===== config.mk =====
export PLATFORM = ihp-sg13g2
export DESIGN_NAME = uart_rx_frame
export DESIGN_NICKNAME = d
export VERILOG_FILES = /design/src/rtl/uart_rx_frame.sv
export SDC_FILE = /design/constraint.sdc
export NUM_CORES = 1
export LEC_CHECK = 0
export ABC_CLOCK_PERIOD_IN_PS = 4600
export BUFFER_PORTS_ARGS = -buffer_cell sg13g2_buf_2
export CORE_MARGIN = 22
export CORE_UTILIZATION = 51
export CTS_BUF_LIST = sg13g2_buf_16
export DETAILED_ROUTE_END_ITERATION = 16
export PLACE_DENSITY = 0.7
export SLEW_MARGIN = 20
export SYNTH_ARGS = -nofsm -noshare
export SYNTH_HDL_FRONTEND = slang
export SYNTH_SLANG_ARGS = --single-unit

===== constraint.sdc =====
create_clock -name clk -period 4.6 [get_ports clk]
set_input_delay 0.46 -clock clk [delete_from_list [all_inputs] [get_ports clk]]
set_output_delay 0.46 -clock clk [all_outputs]
set_load 0.05 [all_outputs]

===== src/rtl/uart_rx_frame.sv =====
// 8N1 UART receiver: two-flop input synchroniser, centre sampling, stop-bit check,
// and a one-entry valid/ready output register with frame-error and overrun pulses.
module uart_rx_frame #(
   parameter int unsigned CLK_FREQ     = 10000000,
   parameter int unsigned BAUD_RATE    = 115200,
   parameter int unsigned SYMBOL_COUNT = CLK_FREQ / BAUD_RATE,
   parameter int unsigned HALF_COUNT   = SYMBOL_COUNT / 2
) (
   input  logic       clk,
   input  logic       rst,
   input  logic       rx,
   output logic [7:0] rx_data,
   output logic       rx_valid,
   input  logic       rx_ready,
   output logic       frame_err,
   output logic       overrun,
   output logic       busy
);

   localparam logic [31:0] SYM_LAST  = 32'(SYMBOL_COUNT - 1);
   localparam logic [31:0] HALF_LAST = 32'(HALF_COUNT - 1);

   typedef enum logic [2:0] {
      IDLE,
      START,
      DATA,
      STOP,
      WAIT_HIGH
   } state_t;

   state_t      state_q;
   logic        rx_meta_q;
   logic        rx_s_q;
   logic [31:0] cnt_q;
   logic [31:0] cnt_d;
   logic [2:0]  bit_idx_q;
   logic [2:0]  bit_idx_d;
   logic [7:0]  shift_q;
   logic [7:0]  shift_d;
   logic [7:0]  rx_data_q;
   logic        rx_valid_q;
   logic        frame_err_q;
   logic        overrun_q;
   logic        can_deliver;

   assign cnt_d       = cnt_q + 32'd1;
   assign bit_idx_d   = bit_idx_q + 3'd1;
   assign shift_d     = {rx_s_q, shift_q[7:1]};
   // The held byte may be replaced on the very edge it is being accepted.
   assign can_deliver = !rx_valid_q || rx_ready;

   always_ff @(posedge clk) begin
      if (rst) begin
         state_q     <= IDLE;
         rx_meta_q   <= 1'b1;
         rx_s_q      <= 1'b1;
         cnt_q       <= '0;
         bit_idx_q   <= '0;
         shift_q     <= '0;
         rx_data_q   <= '0;
         rx_valid_q  <= 1'b0;
         frame_err_q <= 1'b0;
         overrun_q   <= 1'b0;
      end else begin
         rx_meta_q   <= rx;
         rx_s_q      <= rx_meta_q;
         frame_err_q <= 1'b0;
         overrun_q   <= 1'b0;
         if (rx_valid_q && rx_ready) begin
            rx_valid_q <= 1'b0;
         end

         case (state_q)
            IDLE: begin
               if (!rx_s_q) begin
                  state_q <= START;
                  cnt_q   <= '0;
               end
            end
            START: begin
               if (cnt_q == HALF_LAST) begin
                  cnt_q <= '0;
                  if (rx_s_q) begin
                     state_q <= IDLE;
                  end else begin
                     state_q   <= DATA;
                     bit_idx_q <= '0;
                  end
               end else begin
                  cnt_q <= cnt_d;
               end
            end
            DATA: begin
               if (cnt_q == SYM_LAST) begin
                  cnt_q     <= '0;
                  shift_q   <= shift_d;
                  bit_idx_q <= bit_idx_d;
                  if (bit_idx_q == 3'd7) begin
                     state_q <= STOP;
                  end
               end else begin
                  cnt_q <= cnt_d;
               end
            end
            STOP: begin
               if (cnt_q == SYM_LAST) begin
                  cnt_q <= '0;
                  if (rx_s_q) begin
                     state_q <= IDLE;
                     if (can_deliver) begin
                        rx_data_q  <= shift_q;
                        rx_valid_q <= 1'b1;
                     end else begin
                        overrun_q <= 1'b1;
                     end
                  end else begin
                     // Line still low: wait for idle so a break is not seen as a start bit.
                     state_q     <= WAIT_HIGH;
                     frame_err_q <= 1'b1;
                  end
               end else begin
                  cnt_q <= cnt_d;
               end
            end
            WAIT_HIGH: begin
               if (rx_s_q) begin
                  state_q <= IDLE;
               end
            end
            default: state_q <= IDLE;
         endcase
      end
   end

   assign rx_data   = rx_data_q;
   assign rx_valid  = rx_valid_q;
   assign frame_err = frame_err_q;
   assign overrun   = overrun_q;
   assign busy      = (state_q != IDLE);

endmodule


===== ihp-sg13g2_excerpts/config.mk =====
# Some lines of ihp-sg13g2/config.mk
# A value set with ?= is a default, which the design's own settings replace.
export DONT_USE_CELLS += \
sg13g2_lgcp_1 \
sg13g2_sighold \
sg13g2_slgcp_1 \
sg13g2_dfrbp_2
export MIN_ROUTING_LAYER    ?= Metal2
export MAX_ROUTING_LAYER    ?= Metal5

===== ihp-sg13g2_excerpts/tech.lef =====
# Some lines of ihp-sg13g2/lef/sg13g2_tech.lef
LAYER Metal1
  TYPE ROUTING ;
  DIRECTION HORIZONTAL ;
  PITCH 0.42 ;
  WIDTH 0.16 ;
END Metal1
LAYER Metal2
  TYPE ROUTING ;
  DIRECTION VERTICAL ;
  PITCH 0.48 ;
  WIDTH 0.20 ;
END Metal2
LAYER Metal3
  TYPE ROUTING ;
  DIRECTION HORIZONTAL ;
  PITCH 0.42 ;
  WIDTH 0.20 ;
END Metal3
LAYER Metal4
  TYPE ROUTING ;
  DIRECTION VERTICAL ;
  PITCH 0.48 ;
  WIDTH 0.20 ;
END Metal4
LAYER Metal5
  TYPE ROUTING ;
  DIRECTION HORIZONTAL ;
  PITCH 0.42 ;
  WIDTH 0.20 ;
END Metal5
# Some lines of ihp-sg13g2/lef/sg13g2_stdcell.lef
SITE CoreSite
  CLASS CORE ;
  SIZE 0.48 BY 3.78 ;
END CoreSite

===== ihp-sg13g2_excerpts/setRC.tcl =====
# Some lines of ihp-sg13g2/setRC.tcl
# Resistance in kohm and capacitance in pF, per um of wire. Final timing uses extracted values instead.
set_layer_rc -layer Metal2 -resistance 2.53519E-03 -capacitance 1.69121E-04
set_layer_rc -layer Metal3 -resistance 1.54329E-03 -capacitance 1.82832E-04
set_layer_rc -layer Metal4 -resistance 6.31424E-04 -capacitance 1.66454E-04
set_layer_rc -layer Metal5 -resistance 6.84051E-04 -capacitance 8.57431E-05
set_wire_rc -signal -resistance 2.07259E-03 -capacitance 1.73072E-04
set_wire_rc -clock -resistance 2.48603E-03 -capacitance 1.44812E-04

===== ihp-sg13g2_excerpts/cells.lib =====
/* Excerpt of the cell library that the flow read, with its values unchanged. Cells: for some kinds
   of gate, the type with the most instances after synthesis of the first run. Some cells of the
   worst setup path after layout of the first run are included. Delay tables are given for some arcs
   of that path. Other cells, attributes and tables are omitted. */
/* ihp-sg13g2/lib/sg13g2_stdcell_typ_1p20V_25C.lib */
library (sg13g2_stdcell_typ_1p20V_25C) {
  delay_model : table_lookup;
  capacitive_load_unit (1,pf);
  leakage_power_unit : "1pW";
  time_unit : "1ns";
  voltage_unit : "1V";
  nom_temperature : 25;
  nom_voltage : 1.2;
  operating_conditions (sg13g2_stdcell_typ_1p20V_25C) {
    process : 1;
    temperature : 25;
    voltage : 1.2;
  }
  lu_table_template (TIMING_DELAY_7x7ds1) {
    variable_1 : input_net_transition;
    variable_2 : total_output_net_capacitance;
  }
  cell (sg13g2_a21oi_1) {
    area : 9.072;
    cell_leakage_power : 114.477;
    pin (Y) {
      direction : "output";
      function : "!((A1*A2)+B1)";
      max_capacitance : 0.3;
    }
    pin (A1) {
      direction : "input";
      capacitance : 0.00301392;
      rise_capacitance : 0.00298592;
      fall_capacitance : 0.00304192;
    }
    pin (A2) {
      direction : "input";
      capacitance : 0.00304949;
      rise_capacitance : 0.00309582;
      fall_capacitance : 0.00300316;
    }
    pin (B1) {
      direction : "input";
      capacitance : 0.00287829;
      rise_capacitance : 0.0029488;
      fall_capacitance : 0.00280779;
    }
  }
  cell (sg13g2_and2_1) {
    area : 9.072;
    pin (X) {
      direction : "output";
      function : "(A*B)";
      max_capacitance : 0.3;
      timing () {
        related_pin : "A";
        timing_sense : positive_unate;
        timing_type : combinational;
        cell_rise (TIMING_DELAY_7x7ds1) {
          index_1 ("0.0186, 0.0966, 0.174, 0.3294, 0.6408, 1.263, 2.5074");
          index_2 ("0.001, 0.0234, 0.039, 0.0648, 0.108, 0.18, 0.3");
          values ( \
            "0.0662975, 0.135082, 0.178785, 0.250414, 0.370133, 0.569514, 0.901405", \
            "0.0984872, 0.168245, 0.211872, 0.283658, 0.403311, 0.603293, 0.934841", \
            "0.119611, 0.190195, 0.234048, 0.305842, 0.425474, 0.624939, 0.957404", \
            "0.149466, 0.222967, 0.266575, 0.337999, 0.457728, 0.657588, 0.989787", \
            "0.189275, 0.270038, 0.31354, 0.384691, 0.503639, 0.703789, 1.03538", \
            "0.24278, 0.336912, 0.380839, 0.4522, 0.570777, 0.769751, 1.10164", \
            "0.314294, 0.430414, 0.478318, 0.550556, 0.670703, 0.870141, 1.2022" \
          );
        }
      }
    }
    pin (A) {
      direction : "input";
      capacitance : 0.00254256;
      rise_capacitance : 0.00254437;
      fall_capacitance : 0.00254074;
    }
    pin (B) {
      direction : "input";
      capacitance : 0.00253612;
      rise_capacitance : 0.0025895;
      fall_capacitance : 0.00248274;
    }
  }
  cell (sg13g2_dfrbpq_1) {
    area : 48.9888;
    cell_leakage_power : 510.516;
    pin (Q) {
      direction : "output";
      function : "IQ";
      max_capacitance : 0.3;
      timing () {
        related_pin : "CLK";
        timing_sense : non_unate;
        timing_type : rising_edge;
        cell_rise (TIMING_DELAY_7x7ds1) {
          index_1 ("0.0186, 0.0966, 0.174, 0.3294, 0.6408, 1.263, 2.5074");
          index_2 ("0.001, 0.0234, 0.039, 0.0648, 0.108, 0.18, 0.3");
          values ( \
            "0.156312, 0.221556, 0.264872, 0.336742, 0.456284, 0.655461, 0.98727", \
            "0.193883, 0.259702, 0.303134, 0.374646, 0.494267, 0.693571, 1.02603", \
            "0.219552, 0.28525, 0.328671, 0.400172, 0.519756, 0.718981, 1.05283", \
            "0.258003, 0.323679, 0.367198, 0.438686, 0.558207, 0.75734, 1.0894", \
            "0.313349, 0.378983, 0.422406, 0.494019, 0.613563, 0.812697, 1.14462", \
            "0.389671, 0.455303, 0.498808, 0.570266, 0.689911, 0.889149, 1.22102", \
            "0.492522, 0.55849, 0.601935, 0.673454, 0.793027, 0.992345, 1.32417" \
          );
        }
      }
    }
    pin (CLK) {
      direction : "input";
      capacitance : 0.00276968;
      rise_capacitance : 0.00296935;
      fall_capacitance : 0.00253673;
    }
    pin (D) {
      direction : "input";
      capacitance : 0.00141962;
      rise_capacitance : 0.00140953;
      fall_capacitance : 0.00142972;
    }
    pin (RESET_B) {
      direction : "input";
      capacitance : 0.00508666;
      rise_capacitance : 0.00509659;
      fall_capacitance : 0.00507838;
    }
    ff (IQ,IQN) {
      clear : "RESET_B'";
      clocked_on : "CLK";
      next_state : "D";
    }
  }
  cell (sg13g2_nand2_1) {
    area : 7.2576;
    cell_leakage_power : 81.2456;
    pin (Y) {
      direction : "output";
      function : "!(A*B)";
      max_capacitance : 0.3;
    }
    pin (A) {
      direction : "input";
      capacitance : 0.00288593;
      rise_capacitance : 0.00292764;
      fall_capacitance : 0.00284422;
    }
    pin (B) {
      direction : "input";
      capacitance : 0.00297812;
      rise_capacitance : 0.00309603;
      fall_capacitance : 0.0028602;
    }
  }
  cell (sg13g2_nand4_1) {
    area : 10.8864;
    pin (Y) {
      direction : "output";
      function : "!(A*B*C*D)";
      max_capacitance : 0.3;
      timing () {
        related_pin : "C";
        timing_sense : negative_unate;
        timing_type : combinational;
        cell_fall (TIMING_DELAY_7x7ds1) {
          index_1 ("0.0186, 0.0966, 0.174, 0.3294, 0.6408, 1.263, 2.5074");
          index_2 ("0.001, 0.0234, 0.039, 0.0648, 0.108, 0.18, 0.3");
          values ( \
            "0.0791897, 0.257114, 0.379621, 0.581898, 0.920276, 1.48483, 2.42468", \
            "0.10484, 0.287102, 0.410026, 0.612881, 0.951772, 1.51633, 2.45636", \
            "0.122763, 0.31317, 0.436788, 0.639716, 0.978718, 1.5433, 2.48382", \
            "0.149237, 0.359991, 0.487556, 0.692292, 1.03187, 1.59691, 2.53813", \
            "0.184844, 0.43981, 0.57861, 0.793643, 1.13878, 1.70466, 2.64554", \
            "0.231357, 0.56474, 0.728882, 0.968928, 1.3381, 1.91894, 2.86522", \
            "0.305536, 0.750595, 0.96008, 1.24848, 1.67121, 2.30329, 3.28792" \
          );
        }
      }
    }
    pin (A) {
      direction : "input";
      capacitance : 0.00287103;
      rise_capacitance : 0.00290247;
      fall_capacitance : 0.00283958;
    }
    pin (B) {
      direction : "input";
      capacitance : 0.00301034;
      rise_capacitance : 0.00310698;
      fall_capacitance : 0.00291369;
    }
    pin (C) {
      direction : "input";
      capacitance : 0.00302907;
      rise_capacitance : 0.00313842;
      fall_capacitance : 0.00291972;
    }
    pin (D) {
      direction : "input";
      capacitance : 0.00299934;
      rise_capacitance : 0.00312127;
      fall_capacitance : 0.00287742;
    }
  }
  cell (sg13g2_nor2_1) {
    area : 7.2576;
    cell_leakage_power : 82.9235;
    pin (Y) {
      direction : "output";
      function : "!(A+B)";
      max_capacitance : 0.3;
    }
    pin (A) {
      direction : "input";
      capacitance : 0.00304068;
      rise_capacitance : 0.00301218;
      fall_capacitance : 0.00306918;
    }
    pin (B) {
      direction : "input";
      capacitance : 0.00291906;
      rise_capacitance : 0.00299277;
      fall_capacitance : 0.00284534;
    }
  }
  cell (sg13g2_o21ai_1) {
    area : 9.072;
    cell_leakage_power : 126.64;
    pin (Y) {
      direction : "output";
      function : "!((A1+A2)*B1)";
      max_capacitance : 0.3;
    }
    pin (A1) {
      direction : "input";
      capacitance : 0.00337155;
      rise_capacitance : 0.00346418;
      fall_capacitance : 0.00327892;
    }
    pin (A2) {
      direction : "input";
      capacitance : 0.0033406;
      rise_capacitance : 0.00352754;
      fall_capacitance : 0.00315366;
    }
    pin (B1) {
      direction : "input";
      capacitance : 0.00320963;
      rise_capacitance : 0.00329962;
      fall_capacitance : 0.00311964;
    }
  }
}

== Word-level counts from Yosys, hierarchy flattened ==
Index checks and enable logic that the tools add are counted.

* Register bits after elaboration: 59
* Input port bits: 4
* Output and inout port bits: 12
* Logic and storage cells: 68

* Add/subtract/negate cells: 2
* Eq/ne operators: 14
* Muxes and demuxes: 24
* Bitwise logic cells: 3
* Reduce and logical (&&, ||, !) cells: 15

{| class="wikitable"
|+ Operator list
! operator !! count
|-
| $mux 32 || 3
|-
| $pmux 32 s3 || 1
|-
| $add 32x1->32 const B || 1
|-
| $eq 32x6->1 const B || 1
|-
| $eq 32x7->1 const B || 1
|-
| $mux 3 || 10
|-
| $pmux 3 s5 || 1
|-
| $ne 2x2->1 const B || 7
|-
| $reduce_and 4->1 || 2
|-
| $mux 1 || 7
|-
| $eq 3x2->1 const B || 2
|-
| $eq 3x3->1 const B || 2
|-
| $pmux 3 s2 || 1
|-
| $reduce_and 6->1 || 1
|-
| $reduce_bool 3->1 || 2
|-
| $reduce_and 2->1 || 2
|-
| $reduce_or 4->1 || 1
|-
| $add 3x1->3 const B || 1
|-
| $eq 3x1->1 const B || 1
|-
| $logic_not 3->1 || 1
|-
| $not 1->1 || 3
|-
| $reduce_or 3->1 || 1
|-
| $mux 2 || 1
|-
| $reduce_bool 2->1 || 1
|-
| other kinds (4) || 4
|}

== Longest topological paths before layout ==
Gate-level depths: netlist of the first run.

* Depth in word-level cells: 6
* Gate-level depth with buffers: 7
* Gate-level depth less buffers: 6

== Least setup slack after synthesis of the first run ==
Ideal clock, no wire load.

* Path kind: reg2reg
* Start point: register cnt_q[2]
* End point: register cnt_q[31]
* Library setup time: 0.120 ns
* Data arrival time: 1.340 ns
* Required time: 4.480 ns
* Setup slack: 3.140 ns
* Stages on the path, launching flop included: 8
* Path buffers: 1
* Clock period less this slack: 1.460 ns
* Cell sequence: dfrbpq_1 nand4_1 nor4_2 and4_1 buf_8 nand4_1 xor2_1 nor2_2

* Longest elaborated chain between the ends: 3
* Elaborated cells on any way between the ends: 6
* Classes of those cells: add/sub: 1; eq/ne: 2; mux: 3

{| class="wikitable"
|+ Ends and longest elaborated chain
! item !! RTL line !! RTL
|-
| start, declared || 34 || <nowiki>logic [31:0] cnt_q;</nowiki>
|-
| start signal, assigned || 90 || <nowiki>cnt_q <= cnt_d;</nowiki>
|-
| start signal, assigned || 102 || <nowiki>cnt_q <= cnt_d;</nowiki>
|-
| start signal, assigned || 122 || <nowiki>cnt_q <= cnt_d;</nowiki>
|-
| $add 32x1->32, or another cell as far along || 46 || <nowiki>assign cnt_d = cnt_q + 32'd1;</nowiki>
|-
| $mux 32, on equally long branches || 81, 94, 106 ||
|-
| $pmux 32 s3 (*) || 73 || <nowiki>case (state_q)</nowiki>
|}

Mark *: on every way between the ends. The rest lies on a longest branch, timed or not.
A chain may end at the register's enable or synchronous reset.

== Worst setup path after layout of the first run ==
* Start point: register cnt_q[2]
* End point: register cnt_q[30]

Same word-level chain as after synthesis.

== The excerpt's cells in the synthesized netlist of the first run ==
{| class="wikitable"
|+ Instances and area
! cell !! count !! area (µm²)
|-
| dfrbpq_1 || 59 || 2890.3
|-
| nand2_1 || 54 || 391.9
|-
| a21oi_1 || 42 || 381.0
|-
| nor2_1 || 32 || 232.2
|-
| nand4_1 || 18 || 196.0
|-
| o21ai_1 || 17 || 154.2
|-
| and2_1 || 13 || 117.9
|-
| types not in the excerpt (26) || 132 || 1424.1
|-
| all cells || 367 || 5787.7
|}

== Worst setup path after layout of the first run, arc by arc ==
With extracted wires. A load is pins plus wire; the timer also models wire resistance, so a delay can differ from the table's value at that load.

* Path kind: reg2reg
* Launch clock arrival: 0.2028 ns

{| class="wikitable"
|+ Arcs
! cell !! timing arc !! edges !! wire delay to the input (ns) !! input transition (ns) !! load (pF) !! arc delay (ns) !! arrival at the output (ns)
|-
| dfrbpq_1 || CLK to Q || rise to rise || 0.0000 || 0.0215 || 0.0254 || 0.2282 || 0.4310
|-
| nand4_1 || C to Y || rise to fall || 0.0000 || 0.1088 || 0.0319 || 0.3581 || 0.7892
|-
| nor4_2 || B to Y || fall to rise || 0.0006 || 0.3706 || 0.0352 || 0.4013 || 1.1911
|-
| and2_1 || A to X || rise to rise || 0.0010 || 0.3603 || 0.0232 || 0.2269 || 1.4189
|-
| buf_1 || A to X || rise to rise || 0.0002 || 0.1058 || 0.0220 || 0.1476 || 1.5667
|-
| nand4_1 || D to Y || rise to fall || 0.0003 || 0.0974 || 0.0057 || 0.1474 || 1.7143
|-
| mux2_1 || S to X || fall to fall || 0.0000 || 0.1056 || 0.0064 || 0.1574 || 1.8717
|-
| a21oi_2 || A1 to Y || fall to rise || 0.0000 || 0.0439 || 0.0026 || 0.0556 || 1.9274
|}

* Data arrival time: 1.9274 ns
* Required time: 4.6871 ns
* Setup slack: 2.7597 ns

==> out/qor.csv, run 1 <==
stage;metric;value;unit
run;max_cap viols;0;
sta;fin crit period;1.84;ns
cts;CTS Buffer Depth;2;
placement;Post-Place Worst Slack;2.82;ns
sta;FMAX;543;MHz
synthesis;FF+latch count, synth;59;
synthesis;Top FF cell, synth;dfrbpq_1;
setup_path;Reg2Reg Depth;7;
power_and_ir_drop;Max rail drop VDD;1770;uV
sta;Final TNS setup;0;ns
synthesis;post-synthesis mux area share;0.313;%
synthesis;Synth top area share;49.9;%
drt;Detail Route Antenna Nets;0;
synthesis;Post-Syn Instances;367;
final_layout;commonest cells after routing, fill and taps aside;59 x dfrbpq_1, 59 x tiehi, 54 x nand2_1;
setup_path;worst r2r src;cnt_q[2];
sta;final hold violation count;0;
synthesis;synth top area cells;dfrbpq_1 50%, nand2_1 6.8%, a21oi_1 6.6%;
final_layout;area grow syn2layout;22.7;%
sta;RSZ-0062 raised after global routing;false;
sta;setup ws final;2.76;ns
synthesis;largest family of logic cells by synthesized area;simple AND/OR/NAND/NOR gates;
final_layout;ant diodes;0;
placement;Placer Congestion;0.453;
drt;mean routed wirelength per cell;20.1;microns
sta;fin crit share;40.0;%
placement;Post-Place Cell Area;6300;sq um
placement;DPL Wire Length;6970;microns
global_route;largest net degree at the start of global routing;17;
placement;number of cells after detailed placement;442;
synthesis;netlist area before placement;5790;sq um
global_route;vias in the first global route;2702;
die;effective utilization at floorplan;51.6;%
setup_path;Arr. time, crit path;1.93;ns
cts;hold buffers post-CTS;0;
cts;setup bufs post-CTS;0;
final_layout;final core utilization;63.3;%
setup_path;Critical Path Fanout Max;7;
global_route;grt total ovfl;0;
cts;htree depth;4;
setup_path;Setup crit start kind;flop;
final_layout;fin nets;465;
setup_path;kind of critical path;reg -> reg;
cts;number of sinks on the clock net;59;
setup_path;CP endpoint;cnt_q[30];
cts;root buffer cell;buf_16;
drt;Via Count;2717;
cts;CTS clk-pin slew, worst paths;0.02;ns
synthesis;syn_area_per_cell;15.8;sq um
die;Die W;151;microns
placement;PortBufs;15;
die;tap cells;0;
sta;clock skew;0.00951;ns
status;failing checks;fanout limit;
final_layout;filler instances;569;
setup_path;Worst setup startpoint;cnt_q[2];
final_layout;fraction of layout cells with a size suffix above 1;7.76;%
global_route;first-pass GRT wire length;15400;microns
drt;DRC viols;0;
synthesis;compound-cell area share of the yosys netlist;11.1;%
die;num rows;28;
global_route;Total GRT Usage;6.04;%
sta;max-fanout violation count;1;
drt;first drt pass iteration count;5;
power_and_ir_drop;PD cells;203;nW/um^2
setup_path;R2R Setup Slk;2.76;ns
drt;Post-Route WL;9330;microns
sta;Max Slew Vio Count;0;
cts;worst skew pair latency;0.21;ns
min_path;Worst Hold Class;reg -> reg;
drt;drt first-iter violations;145;
cts;Inserted Clock Buffers;17;
sta;final setup violating endpoints;0;
power_and_ir_drop;overall power;1.45;mW
die;Core ar.;11200;sq um
synthesis;Yosys cell types;33;
final_layout;fin cells;464;
status;status;finished with violations;
power_and_ir_drop;leakage;298;nW
global_route;initial antenna violation count;0;
die;die height;151;microns
synthesis;xor-xnor portion of the synthesized cell area;4.51;%
setup_path;RR Endpoint;cnt_q[30];
setup_path;critical path required time;4.69;ns
sta;max_slew headroom;83.0;%
synthesis;Yosys top cell by area;dfrbpq_1;
die;die area;22700;sq um
sta;Least-Margin Pin Slew;0.426;ns
drt;via/cell ratio;5.86;
sta;hold_ws;0.279;ns
final_layout;multi-input logic area;2640;sq um
synthesis;simple-gate share of the synthesized area;29.7;%
setup_path;Crit. End Element;flop;
cts;number of gates resized after CTS;0;
final_layout;post-route cell area;7100;sq um
synthesis;register area share after synthesis;49.9;%
die;IO Count;16;
final_layout;sequential cell area;2890;sq um
cts;CTS tree;done;
synthesis;Syn. warnings;1;
==> power breakdown <==
part / switching (mW) / internal (mW)
clock: 0.185 / 0.535
sequential: 0.00111 / 0.696
combinational: 0.0214 / 0.00667
total: 0.208 / 1.24
==> worst max-delay path, stage by stage, from the launching register on <==
cell and delay (ns):
dfrbpq_1 0.23, nand4_1 0.36, nor4_2 0.40, and2_1 0.23
buf_1 0.15, nand4_1 0.15, mux2_1 0.16, a21oi_2 0.06
==> how the worst min path moves through the flow <==
stage | from | end | slack (ns) | cells after the start
global route | rx_meta_q | rx_s_q | 0.29 | 1
global placement | rx_meta_q | rx_s_q | 0.27 | 1
CTS | rx_meta_q | rx_s_q | 0.28 | 1
floorplan | rx_meta_q | rx_s_q | 0.27 | 1
finish | rx_meta_q | rx_s_q | 0.28 | 1
detailed placement | rx_meta_q | rx_s_q | 0.27 | 1
==> state kept, by name (all words and copies together), names as in the netlist <==
name       count
bit_idx_q      3
shift_q        8
overrun        1
rx_data        8
rx_s_q         1
cnt_q         32
rx_valid       1
rx_meta_q      1
frame_err      1
state_q        3
==> routing by layer <==
layer	routed length (microns)	vias to the layer above	track usage [%]
Metal4	243	0	0
Metal3	4010	47	9.25
Metal2	5080	1211	15.7
Metal5	0	-	0
Metal1	-	1459	-
==> cell families (layout without fill, tap and decap cells) <==
| family | after synthesis | after routing |
|---|---|---|
| buffers and inverters | 30 | 69 |
| xor gates and xnor gates | 18 | 18 |
| and+or+nand+nor | 190 | 190 |
| muxes | 1 | 1 |
| other | 1 | 59 |
| DFF | 59 | 59 |
| AOI/OAI and AO/OA | 68 | 68 |
==> layout make-up <==
class | count | share of cell area [%]
Clock buffer | 17 | 10.9
Clock inverter | 5 | 0.383
Inverter | 13 | 0.996
Multi-Input combinational cell | 277 | 37.2
Sequential cell | 59 | 40.7
Tie cell | 59 | 6.03
Timing Repair Buffer | 34 | 3.86
==> synth_stat cells, drive strengths merged (5+ instances only) <==
library cell,instances
a21oi,43
a22oi,5
and2,13
and3,7
and4,5
buf,16
dfrbpq,59
inv,13
nand2,54
nand2b,5
nand3,16
nand4,18
nor2,33
nor2b,7
nor3,13
nor4,8
o21ai,17
xor2,15
Note: power is estimated with default switching activity, not from simulation.
==> run 2, diff against run 1 <==
- ABC_CLOCK_PERIOD_IN_PS: 4600 -> 1550
- PLACE_DENSITY: 0.7 -> 0.73
- clock period: 4.6 -> 1.55 ns (I/O delays scaled with it)
==> out/qor.csv, run 2 (synthesis results as in run 1) <==
stage;metric;value;unit;change
sta;max_slew headroom;85.8;%;+2.8 points
cts;number of sinks on the clock net;59;;unchanged
global_route;initial antenna violation count;0;;unchanged
final_layout;fin nets;488;;+4.9%
min_path;hold depth;2;;+1
placement;DPL Wire Length;7470;microns;+7.1%
drt;DRC viols;0;;unchanged
setup_path;Critical Path Fanout Max;7;;unchanged
sta;final hold violation count;0;;unchanged
die;num rows;28;;unchanged
run;max_cap viols;0;;unchanged
final_layout;commonest cells after routing, fill and taps aside;59 x dfrbpq_1, 59 x tiehi, 54 x nand2_1;;
die;Core ar.;11200;sq um;unchanged
sta;Final TNS setup;0;ns;unchanged
sta;clock skew;0.00534;ns;-0.00417 ns
global_route;first-pass GRT wire length;16500;microns;+6.8%
placement;Post-Place Cell Area;6470;sq um;+2.7%
global_route;grt total ovfl;0;;unchanged
drt;drt first-iter violations;240;;+66%
drt;Via Count;2897;;+6.6%
setup_path;Setup crit start kind;flop;;
die;tap cells;0;;unchanged
cts;worst skew pair latency;0.21;ns;about the same
die;Die W;151;microns;unchanged
drt;first drt pass iteration count;4;;-1
sta;final setup violating endpoints;0;;unchanged
final_layout;sequential cell area;2890;sq um;unchanged
final_layout;ant diodes;0;;unchanged
global_route;vias in the first global route;2789;;+3.2%
die;IO Count;16;;unchanged
setup_path;Arr. time, crit path;1.53;ns;-0.40 ns
cts;CTS tree;done;;
power_and_ir_drop;overall power;4.32;mW;+200%
setup_path;kind of critical path;reg -> reg;;
final_layout;multi-input logic area;2680;sq um;+1.4%
sta;FMAX;691;MHz;+27%
final_layout;Top reg by flops;cnt_q;;
drt;Post-Route WL;10200;microns;+9.4%
setup_path;Crit. End Element;flop;;
placement;Placer Congestion;0.453;;unchanged
setup_path;critical path required time;1.64;ns;-3.05 ns
global_route;Total GRT Usage;6.46;%;+0.42 points
die;die area;22700;sq um;unchanged
global_route;largest net degree at the start of global routing;17;;unchanged
drt;via/cell ratio;5.95;;+1.6%
sta;Max Slew Vio Count;0;;unchanged
min_path;Worst Hold Class;in -> reg;;
final_layout;area grow syn2layout;26.8;%;
drt;Detail Route Antenna Nets;0;;unchanged
sta;RSZ-0062 raised after global routing;false;;
final_layout;post-route cell area;7340;sq um;+3.3%
die;die height;151;microns;unchanged
power_and_ir_drop;Max rail drop VDD;4870;uV;+180%
status;status;finished with violations;;
cts;CTS clk-pin slew, worst paths;0.02;ns;about the same
sta;max-fanout violation count;1;;unchanged
sta;hold_ws;0.112;ns;-0.167 ns
power_and_ir_drop;PD cells;588;nW/um^2;+190%
cts;CTS Buffer Depth;2;;unchanged
final_layout;Largest register FFs;32;;unchanged
sta;fin crit period;1.45;ns;-0.393 ns
final_layout;fraction of layout cells with a size suffix above 1;9.86;%;+2.1 points
status;failing checks;fanout limit;;
cts;htree depth;4;;unchanged
cts;hold buffers post-CTS;0;;unchanged
placement;PortBufs;15;;unchanged
cts;root buffer cell;buf_16;;
drt;mean routed wirelength per cell;21.0;microns;+4.2%
power_and_ir_drop;leakage;289;nW;-3.0%
final_layout;filler instances;546;;-4.0%
setup_path;Reg2Reg Depth;7;;unchanged
sta;fin crit share;93.4;%;+53 points
die;effective utilization at floorplan;51.6;%;unchanged
sta;Least-Margin Pin Slew;0.356;ns;-0.0695 ns
cts;Inserted Clock Buffers;17;;unchanged
run 2: cell count changes in the layout (fill, tap and decap cells not counted), sizes merged:
cell,previous run,this run
buf,51,74
run 2: final cells by class:
class / instances / area share, %
inverter: 13 / 0.964
timing repair buffer: 57 / 6.45
multi-input combinational: 277 / 36.5
tie: 59 / 5.84
clock buffer: 17 / 10.5
sequential: 59 / 39.4
clock inverter: 5 / 0.371
run 2: worst paths after layout:
kind,startpoint,slack [ns],to
worst max-delay path,cnt_q[0],0.10,cnt_q[2]
worst min-delay path,rx,0.11,rx_meta_q
worst max register to register,cnt_q[0],0.10,cnt_q[2]
worst min register to register,rx_meta_q,0.28,rx_s_q
run 2: stage by stage:
step / instances / utilization [%] / setup slack (ns)
floorplan: 425 / - / 0.0902
global placement: 461 / 57.6 / 0.0854
detailed placement: 461 / 57.6 / 0.0451
CTS: 483 / 64.8 / 0.0279
global route: 487 / 65.4 / 0.00219
finish: 487 / 65.4 / 0.102
run 2: report_power, final:
| part | switching (mW) | internal, mW |
|---|---|---|
| sequential | 0.00270 | 2.07 |
| clock | 0.570 | 1.59 |
| combinational | 0.0680 | 0.0235 |
| total | 0.641 | 3.68 |
run 2: per-layer routing:
metal | vias to the layer above | GRT usage [%] | wire, microns
Metal5 | - | 0 | 0
Metal4 | 0 | 0.315 | 525
Metal3 | 106 | 9.07 | 4010
Metal2 | 1293 | 17.6 | 5670
Metal1 | 1498 | - | -
run 2: critical path, cell delays in order, from the launching register on:
cell,delay (ns)
dfrbpq_1,0.23
nor2b_1,0.17
nand4_1,0.24
nor3_2,0.21
buf_1,0.16
a21oi_1,0.09
o21ai_1,0.15
nor2_1,0.07
run 2: timing repair:
item | CTS | global route
resized for setup | 0 | 6
setup buffers | 0 | 4
endpoints found under the hold margin | 0 | 0
endpoints found under the setup margin | 0 | 32
==> run 3, diff against run 2 <==
--- a/config.mk
+++ b/config.mk
@@ -8,9 +8,9 @@
 export ABC_CLOCK_PERIOD_IN_PS = 1550
 export BUFFER_PORTS_ARGS = -buffer_cell sg13g2_buf_2
-export CORE_MARGIN = 22
+export CORE_MARGIN = 20
 export CORE_UTILIZATION = 51
 export CTS_BUF_LIST = sg13g2_buf_16
 export DETAILED_ROUTE_END_ITERATION = 16
-export PLACE_DENSITY = 0.73
+export PLACE_DENSITY_LB_ADDON = 0.1
 export SLEW_MARGIN = 20
 export SYNTH_ARGS = -nofsm -noshare
==> constraint.sdc (replaced) <==
create_clock -name clk -period 1.55 [get_ports clk]
set_input_delay 0.155 -clock clk [delete_from_list [all_inputs] [get_ports clk]]
set_output_delay 0.155 -clock clk [all_outputs]
set_load 0.01 [all_outputs]
==> out/qor.csv, run 3 (synthesis results as in run 1) <==
stage;metric;value;unit;change
cts;number of sinks on the clock net;59;;unchanged
power_and_ir_drop;PD cells;585;nW/um^2;-0.61%
setup_path;Critical Path Fanout Max;7;;unchanged
sta;RSZ-0062 raised after global routing;false;;
setup_path;kind of critical path;reg -> reg;;
final_layout;fin cells;491;;+0.82%
setup_path;Crit. End Element;flop;;
power_and_ir_drop;leakage;260;nW;-10%
sta;max_slew headroom;88.1;%;+2.3 points
placement;Post-Place Cell Area;6520;sq um;+0.81%
placement;number of cells after detailed placement;467;;+1.3%
sta;fin crit share;91.6;%;-1.8 points
setup_path;R2R Setup Slk;0.13;ns;+0.03 ns
status;status;finished with violations;;
drt;Top Layer Used;Metal4;;
sta;final setup violating endpoints;0;;unchanged
final_layout;ant diodes;0;;unchanged
sta;clock skew;0.00472;ns;-0.000621 ns
final_layout;post-route cell area;7390;sq um;+0.69%
drt;drt first-iter violations;266;;+11%
power_and_ir_drop;Max rail drop VDD;6300;uV;+29%
cts;CTS tree;done;;
drt;Post-Route WL;9640;microns;-5.5%
cts;Inserted Clock Buffers;17;;unchanged
cts;CTS Buffer Depth;2;;unchanged
setup_path;Arr. time, crit path;1.50;ns;-0.03 ns
cts;CTS clk-pin slew, worst paths;0.02;ns;about the same
run;max_cap viols;0;;unchanged
die;Core ar.;10800;sq um;-3.6%
drt;Detail Route Metal3 WL;4030;microns;+0.60%
cts;htree depth;4;;unchanged
global_route;largest net degree at the start of global routing;17;;unchanged
drt;DRC viols;0;;unchanged
sta;FMAX;704;MHz;+2.0%
cts;root buffer cell;buf_16;;
drt;Via Count;2805;;-3.2%
die;Die W;147;microns;-2.7%
sta;fin crit period;1.42;ns;-0.0278 ns
die;IO Count;16;;unchanged
setup_path;Setup crit start kind;flop;;
final_layout;filler instances;524;;-4.0%
drt;first drt pass iteration count;4;;unchanged
sta;Max Slew Vio Count;0;;unchanged
drt;Detail Route Antenna Nets;0;;unchanged
die;die height;147;microns;-2.7%
global_route;vias in the first global route;2821;;+1.1%
die;tap cells;0;;unchanged
global_route;initial antenna violation count;0;;unchanged
global_route;Total GRT Usage;6.54;%;+0.077 points
final_layout;commonest cells after routing, fill and taps aside;59 x dfrbpq_1, 59 x tiehi, 54 x nand2_1;;
sta;Least-Margin Pin Slew;0.299;ns;-0.0574 ns
sta;max-fanout violation count;1;;unchanged
placement;PortBufs;15;;unchanged
global_route;grt total ovfl;0;;unchanged
cts;worst skew pair latency;0.21;ns;about the same
die;num rows;27;;-3.6%
final_layout;Largest register FFs;32;;unchanged
final_layout;fraction of layout cells with a size suffix above 1;9.98;%;+0.12 points
drt;mean routed wirelength per cell;19.6;microns;-6.3%
final_layout;sequential cell area;2890;sq um;unchanged
final_layout;area grow syn2layout;27.6;%;
drt;via/cell ratio;5.71;;-4.0%
sta;final hold violation count;0;;unchanged
placement;DPL Wire Length;7290;microns;-2.4%
die;die area;21500;sq um;-5.2%
status;failing checks;fanout limit;;
min_path;Worst Hold Class;in -> reg;;
final_layout;fin nets;492;;+0.82%
global_route;first-pass GRT wire length;16000;microns;-2.8%
power_and_ir_drop;overall power;4.32;mW;about the same
setup_path;critical path required time;1.63;ns;about the same
sta;Final TNS setup;0;ns;unchanged
drt;Metal4 WL;348;microns;-34%
final_layout;multi-input logic area;2680;sq um;+0.20%
die;effective utilization at floorplan;53.5;%;+1.9 points
placement;Placer Congestion;0.458;;+0.99%
final_layout;Top reg by flops;cnt_q;;
drt;Metal2 wire length;5260;microns;-7.2%
run 3: changes by cell type in the layout (fill, tap and decap cells not counted), sizes merged:
cell	delta
buf	+4
run 3: per-layer routing:
metal,GRT usage [%],vias to the layer above
Metal1,-,1514
Metal2,16.9,1227
Metal3,10.1,64
Metal4,0,0
Metal5,0,-
run 3: report_power, final:
group / total, mW / internal [mW] / switching, mW
clock network: 2.16 / 1.59 / 0.576
registers: 2.07 / 2.07 / 0.00252
logic: 0.0897 / 0.0250 / 0.0647
total: 4.32 / 3.68 / 0.643
run 3: worst paths after layout:
check	startpoint	endpoint	cells after the start
min	rx	rx_meta_q	2
max	cnt_q[5]	bit_idx_q[1]	7
max reg2reg	cnt_q[5]	bit_idx_q[1]	7
min reg2reg	rx_meta_q	rx_s_q	1
run 3: metrics by stage:
| stage | utilization [%] | setup WS [ns] | hold WS (ns) |
|---|---|---|---|
| 5_1_grt | 68.2 | 0.000343 | 0.0842 |
| 2_1_floorplan | - | 0.0902 | 0.260 |
| 6_report | 68.2 | 0.130 | 0.108 |
| 4_1_cts | 67.6 | 0.0759 | 0.0930 |
| 3_5_place_dp | 60.3 | 0.0925 | 0.281 |
| 3_3_place_gp | 60.3 | 0.0638 | 0.278 |
run 3: critical path, stage by stage, from the launching register on:
cell,delay [ns]
dfrbpq_1,0.20
buf_1,0.14
nand3b_1,0.10
or4_1,0.23
a22oi_1,0.13
nand3_1,0.20
or4_1,0.21
a21oi_1,0.08
run 3: area by class of cell:
cell class / instances / area share, %
clock inverter: 5 / 0.368
tie: 59 / 5.80
sequential: 59 / 39.1
timing repair buffer: 61 / 7.02
inverter: 13 / 0.958
clock buffer: 17 / 10.4
multi-input combinational: 277 / 36.3
run 3: what timing repair did:
action	CTS	global route
resized for setup	0	5
setup buffers	0	2
endpoints found under the setup margin	0	18
hold buffers	0	0
